$ cat src/rtl/std_gray_codec_pipe.sv
// Pipelined, back-pressurable Gray<->binary converter; mode bit travels with each transaction.
// Define STD_GRAY_CODEC_PIPE_STEP_CHECK_EN to add a sticky Gray-step (Hamming distance > 1) checker on decodes.
module std_gray_codec_pipe #(
    parameter int WIDTH   = 8,
    parameter int LATENCY = 2
) (
    input  logic             i_clk,
    input  logic             i_rst,
    input  logic             i_valid,
    output logic             o_ready,
    input  logic             i_mode,
    input  logic [WIDTH-1:0] i_data,
    output logic             o_valid,
    input  logic             i_ready,
    output logic             o_mode,
    output logic [WIDTH-1:0] o_data,
    output logic             o_step_err
);
    localparam int LEVELS = $clog2(WIDTH);
    localparam int LDIV   = (LEVELS == 0) ? 1 : LEVELS;
    localparam int DW     = LATENCY * WIDTH;

    // Valid/ready contract: a transfer happens on any cycle where valid and ready
    // are both high; a presented output holds stable until it is taken.

    // Work done by stage s: encode lives entirely in stage 0; decode applies the
    // Kogge-Stone prefix-XOR levels mapped to this stage (level k -> k*LATENCY/L).
    function automatic logic [WIDTH-1:0] stage_fn(input logic [WIDTH-1:0] d,
                                                  input logic mode, input int s);
        logic [WIDTH-1:0] p;
        p = d;
        if (mode) begin
            if (s == 0) p = d ^ (d >> 1);
        end else begin
            for (int k = 0; k < LEVELS; k++) begin
                if ((k * LATENCY) / LDIV == s) p = p ^ (p >> (1 << k));
            end
        end
        return p;
    endfunction

    logic [LATENCY-1:0]            vld_q;
    logic [LATENCY-1:0]            mode_q;
    logic [LATENCY-1:0][WIDTH-1:0] data_q;
    logic [LATENCY-1:0]            prev_vld;
    logic [LATENCY-1:0]            prev_mode;
    logic [LATENCY-1:0][WIDTH-1:0] prev_data;
    logic [LATENCY-1:0][WIDTH-1:0] data_d;
    logic [LATENCY-1:0]            adv;

    // Each stage's source is the stage below it, with the input port below stage 0.
    assign prev_vld  = (vld_q << 1) | LATENCY'(i_valid);
    assign prev_mode = (mode_q << 1) | LATENCY'(i_mode);
    assign prev_data = (data_q << WIDTH) | DW'(i_data);

    // A stage advances when it is empty or everything above it advances.
    always_comb begin : adv_chain
        logic run;
        adv = '0;
        run = i_ready;
        for (int s = LATENCY - 1; s >= 0; s--) begin
            run    = !vld_q[s] || run;
            adv[s] = run;
        end
    end

    always_comb begin
        data_d = '0;
        for (int s = 0; s < LATENCY; s++) begin
            data_d[s] = stage_fn(prev_data[s], prev_mode[s], s);
        end
    end

    // Payload only moves with a valid source so an emptied stage keeps its last value.
    always_ff @(posedge i_clk or posedge i_rst) begin
        if (i_rst) begin
            vld_q  <= '0;
            mode_q <= '0;
            data_q <= '0;
        end else begin
            for (int s = 0; s < LATENCY; s++) begin
                if (adv[s]) begin
                    vld_q[s] <= prev_vld[s];
                    if (prev_vld[s]) begin
                        mode_q[s] <= prev_mode[s];
                        data_q[s] <= data_d[s];
                    end
                end
            end
        end
    end

    assign o_ready = adv[0];
    assign o_valid = vld_q[LATENCY-1];
    assign o_mode  = mode_q[LATENCY-1];
    assign o_data  = data_q[LATENCY-1];

`ifdef STD_GRAY_CODEC_PIPE_STEP_CHECK_EN
    logic [WIDTH-1:0] last_q;
    logic             seen_q;
    logic             err_q;
    logic             dec_acc;

    assign dec_acc = i_valid && adv[0] && !i_mode;

    always_ff @(posedge i_clk or posedge i_rst) begin
        if (i_rst) begin
            last_q <= '0;
            seen_q <= 1'b0;
            err_q  <= 1'b0;
        end else if (dec_acc) begin
            last_q <= i_data;
            seen_q <= 1'b1;
            if (seen_q && ($countones(i_data ^ last_q) > 1)) err_q <= 1'b1;
        end
    end

    assign o_step_err = err_q;
`else
    assign o_step_err = 1'b0;
`endif

endmodule

$ cat config.mk
export PLATFORM = asap7
export DESIGN_NAME = std_gray_codec_pipe
export DESIGN_NICKNAME = d
export VERILOG_FILES = /design/src/rtl/std_gray_codec_pipe.sv
export SDC_FILE = /design/constraint.sdc
export NUM_CORES = 1
export LEC_CHECK = 0
export BUFFER_PORTS_ARGS = -buffer_cell BUFx2_ASAP7_75t_R
export CAP_MARGIN = 10
export CORE_AREA = 2 2 9 9.2
export CORNER = TC
export CTS_BUF_LIST = BUFx16f_ASAP7_75t_R
export CTS_CLUSTER_SIZE = 10
export DETAILED_ROUTE_END_ITERATION = 7
export DIE_AREA = 0 0 11 11.2
export MAX_ROUTING_LAYER = M5
export PLACE_DENSITY = 0.67
export SLEW_MARGIN = 15
export SYNTH_ARGS = -nofsm -noshare
export SYNTH_HDL_FRONTEND = slang
export SYNTH_SLANG_ARGS = --single-unit
$ cat constraint.sdc
# times in ps, capacitances in fF
create_clock -name i_clk -period 245 [get_ports i_clk]
set_input_delay 24.5 -clock i_clk [delete_from_list [all_inputs] [get_ports i_clk]]
set_output_delay 24.5 -clock i_clk [all_outputs]
set_load 2 [all_outputs]
==> impl_metrics.toml, run 1 <==
[outcome]
status = "finished clean"

[detailed_routing]
vias = 1086
via_per_inst = 5.27
post-route-drc-count = 0
routed_wl_microns = 291
first_iter_violations = 41
first_pass_iters = 2
wire_per_inst_microns = 1.41
ant_nets = 0

[grt]
grt_usage_pct = 4.06
gr-total-overflow = 0
grt_pass1_wl_microns = 511
grt_pass1_vias = 1089
grt_max_degree = 21

[sta]
fin_crit_ps = 229
min_period_over_period_pct = 93.5
drv_slew = 0
finalSetupTns_ps = 0
rsz0062_at_grt = "false"
fmax_mhz = 4370
setup_viol = 0
max-slew-margin-rel_pct = 47.8
finClkSkew_ps = 1.67
tightestPinTransition_ps = 167
hold_violations = 0

[synthesis]
synth_xor_area_share_pct = 6.03
ys_types = 18
synthAdderAreaFrac_pct = 0
ys_seq_area_share_pct = 40.7
syn_area_sq_um = 18.6
synth_area_per_cell_sq_um = 0.154
yosysWarnings = 1
netlist_instances = 121
yosys.area_share.simple_pct = 13.2
synth_compound_area_share_pct = 28.4
synth.ff_latch_count = 20
synth_comb_area_leader = "compound AO/OA/AOI/OAI gates"

[final_layout]
finish.net_count = 169
drive_gt1_share_pct = 39.6
final_core_util_pct = 46.1
multi_input_area_sq_um = 8.86
fill_cells = 236
seq_area_sq_um = 7.58
final_area_sq_um = 22.4
mostFrequentLayoutCell = "BUFx2"
antenna_cells = 0
areaGrowthSynthToFinish_pct = 20.1
final_cell_mix = "BUFx2 (23), DFFASRHQNx1 (20), TIEHIx1 (20), INVx1 (16), OR3x1 (14)"

[cts]
cts_tree = "done"
cts.sinks = 20
insertion_delay_ps = 36
clk_path_buf_depth = 2
cts_resized = 0
cts_buffers = 3
htree_levels = 1
root_buffer = "BUFx16f"
cts_hold_buf = 0
postCtsSetupRepairBufs = 0
clk_pin_slew_ps = 10

[floorplan]
row_count = 26
core-area_sq_um = 48.5
die-area_sq_um = 123
initial_core_util_pct = 38.4
io_pins = 25
die_y_microns = 11.2
die_x_microns = 11

[setup_path]
path_max_fanout = 18
cp.arrival_ps = 259
worstSetupPathType = "flip-flop to flip-flop"
crit_path_end_kind = "flip-flop"
critPathLaunchType = "flip-flop"
worst_ep_required_time_ps = 275

[power_and_ir_drop]
irDropWorstVdd_uv = 3660
power.density_mw_per_mm2 = 15700
p_leak_nw = 13.5

[place]
place_area_sq_um = 21.4
gp_congestion = 0.571
port_buffers = 23
dp_hpwl_microns = 239

[hold_path]
hp-class = "input pin to flip-flop"

[flow_run]
maxCapViolCount = 0
==> per-stage QoR <==
stage | setup slack (ps) | hold slack, ps | power (mW) | std cells
floorplan | 42.3 | 21.3 | 0.222 | 140
global route | 12.7 | 8.67 | 0.363 | 206
CTS | 18.8 | 8.10 | 0.353 | 206
detailed placement | 20.6 | 47.6 | 0.234 | 203
global placement | 28.3 | 46.0 | 0.233 | 203
finish | 16.0 | 7.96 | 0.351 | 206
==> synthesized netlist by cell type <==
cell type	n	area, sq um
DFFASRHQNx1	20	7.58
INVx1	16	0.700
OR3x1	14	1.22
OA21x2	12	1.22
BUFx2	11	0.802
OAI21x1	11	1.28
AO31x2	10	2.33
XNOR2x2	7	1.12
NOR2x1	6	0.525
NAND2x1	3	0.262
AOI21x1	2	0.233
BUFx12f	2	0.525
NOR2x2	2	0.292
INVx2	1	0.0583
NAND2x2	1	0.146
OA31x2	1	0.219
TIEHIx1	1	0.0437
TIELOx1	1	0.0437
==> layer usage <==
layer,routed length [microns],track usage (%)
M4,30,1.71
M3,128,5.54
M2,119,6.73
M5,12,1.35
M7,0,-
M6,0,-
==> flip-flops by register name, indices dropped and copies added (netlist names) <==
| name | flops |
|---|---|
| o_data | 8 |
| vld_q | 2 |
| data_q | 8 |
| mode_q | 2 |
==> cell families (layout without fill, tap and decap cells) <==
family	after synthesis	after routing
AO/OA/AOI/OAI	36	36
flip-flops	20	20
XOR/XNOR	7	7
other	2	21
AND/OR/NAND/NOR	26	26
buffers and inverters	30	44
==> path summary, 6_finish.rpt <==
check	start	to	slack, ps	depth (start not counted)
min reg2reg	data_q[4]	o_data[4]	69	1
max	vld_q[1]	data_q[2]	16	3
min	i_ready	vld_q[1]	8	2
max in group asynchronous	i_rst	data_q[3]	188	2
max reg2reg	vld_q[1]	data_q[2]	16	3
min in group asynchronous	i_rst	o_data[0]	29	2
==> worst max-delay path: stages, from the launching register on <==
cell and delay, ps:
DFFASRHQNx1 81, OA31x2 84, NOR2x1 28, AO31x2 26
==> area by class of cell <==
cell class / count / area share, %
tie cells: 21 / 4.11
flip-flops and latches: 20 / 33.9
inverters: 17 / 3.39
clock buffers: 3 / 4.30
multi-input cells: 69 / 39.6
repair buffers: 24 / 7.89
well taps: 52 / 6.78
==> power breakdown <==
group	switching, mW	leakage (nW)	total [mW]	internal, mW
Clock	0.0348	1.53	0.120	0.0848
Combinational	0.0547	8.36	0.106	0.0515
Sequential	0.0143	3.62	0.125	0.111
Total	0.104	13.5	0.351	0.247
Power figures use the tool's default switching activity.
==> inputs of run 2 (changes only) <==
CORE_AREA = 2 2 7.9 8.1   (was 2 2 9 9.2)
DIE_AREA = 0 0 9.9 10.1   (was 0 0 11 11.2)
PLACE_DENSITY = 0.86   (was 0.67)
==> impl_metrics.toml, run 2 (same netlist as run 1, synthesis figures left out) <==
[outcome]
status = "finished clean"

[final_layout]
mostFrequentLayoutCell = "BUFx2"
drive_gt1_share_pct = 39.6
areaGrowthSynthToFinish_pct = 18.9
fill_cells = 173
antenna_cells = 0
seq_area_sq_um = 7.58
final_core_util_pct = 63.9
multi_input_area_sq_um = 8.86
final_cell_mix = "BUFx2 (23), DFFASRHQNx1 (20), TIEHIx1 (20), INVx1 (16), OR3x1 (14)"
finish.net_count = 169

[detailed_routing]
ant_nets = 0
routed_wl_microns = 287
first_pass_iters = 2
post-route-drc-count = 0
via_per_inst = 5.49
vias = 1088
first_iter_violations = 19
wire_per_inst_microns = 1.45

[setup_path]
path_max_fanout = 12
cp.arrival_ps = 200
worst_ep_required_time_ps = 221
critPathLaunchType = "flip-flop"
crit_path_end_kind = "output port"
worstSetupPathType = "flip-flop to output port"

[power_and_ir_drop]
combPwrFrac_pct = 30.3
p_leak_nw = 13.5
power.density_mw_per_mm2 = 15900
pwr-share-seq_pct = 35.8
irDropWorstVdd_uv = 12800
swShare_pct = 29.5
switchingPower_mw = 0.104
pwr-share-clk_pct = 33.9
p_int_mw = 0.247

[flow_run]
maxCapViolCount = 0

[sta]
fmax_mhz = 4460
finClkSkew_ps = 1.71
hold_violations = 0
drv_slew = 0
rsz0062_at_grt = "false"
tightestPinTransition_ps = 164
finalSetupTns_ps = 0
setup_viol = 0
max-slew-margin-rel_pct = 48.8
fin_crit_ps = 224
min_period_over_period_pct = 91.4

[floorplan]
die_y_microns = 10.1
core-area_sq_um = 34.6
initial_core_util_pct = 53.7
die_x_microns = 9.90
io_pins = 25
die-area_sq_um = 100
row_count = 22

[place]
gp_congestion = 0.536
dp_hpwl_microns = 239
port_buffers = 23

[cts]
clk_pin_slew_ps = 10
cts_tree = "done"
cts_buffers = 3
clk_path_buf_depth = 2
cts_resized = 0
insertion_delay_ps = 36
cts_hold_buf = 0
cts.sinks = 20
postCtsSetupRepairBufs = 0
htree_levels = 1
root_buffer = "BUFx16f"

[grt]
grt_usage_pct = 4.74
gr-total-overflow = 0
grt_max_degree = 21
grt_pass1_wl_microns = 466
grt_pass1_vias = 1046

[hold_path]
hp-class = "input pin to flip-flop"
-- run 2: cell counts in the layout (fill, tap and decap cells not counted) --
No cell type changed its count.
-- run 2: cell type report --
class / instances / area share [%]
tie: 21 / 4.15
tap: 44 / 5.80
multi-input combinational: 69 / 40.1
inverter: 17 / 3.43
timing repair buffer: 24 / 7.97
sequential: 20 / 34.3
clock buffer: 3 / 4.35
-- run 2: critical path, cell delays in order (launching register included) --
cell         delay, ps
DFFASRHQNx1         64
BUFx3               37
OR3x1               37
BUFx2               25
-- run 2: power by group through the flow --
stage	clock network, mW	logic [mW]	registers, mW
final	0.119	0.106	0.126
after global routing	0.123	0.112	0.127
after CTS	0.120	0.108	0.126
after detailed placement	0	0.107	0.127
after global placement	0	0.105	0.126
after floorplan	0	0.0972	0.125
-- run 2: final timing paths --
| path | start | endpoint | slack, ps | cells past startpoint |
|---|---|---|---|---|
| min reg2reg | data_q[4] | o_data[4] | 70 | 1 |
| max reg2reg | vld_q[1] | data_q[2] | 22 | 3 |
| max in group asynchronous | i_rst | o_data[7] | 188 | 2 |
| min | i_ready | vld_q[1] | 7 | 2 |
| max | vld_q[0] | o_ready | 21 | 3 |
| min in group asynchronous | i_rst | o_data[1] | 27 | 2 |
-- run 2: per-layer routing --
metal	vias up	routed length [microns]	GRT usage, %
M1	437	-	-
M2	589	109	6.81
M3	52	142	7.66
M4	10	23	1.49
M5	0	12	1.80
M6	0	0	-
M7	-	0	-
-- run 2: per-stage QoR --
step                hold WS [ps]  power [mW]  instances  setup WS, ps  cell area, sq um
floorplan                   21.3       0.222        140          42.3              19.4
global placement            46.0       0.232        195          28.4              21.2
detailed placement          46.8       0.234        195          24.9              21.2
CTS                         7.58       0.353        198          19.7              22.1
global route                7.86       0.362        198          15.3              22.1
finish                      7.40       0.351        198          20.9              22.1
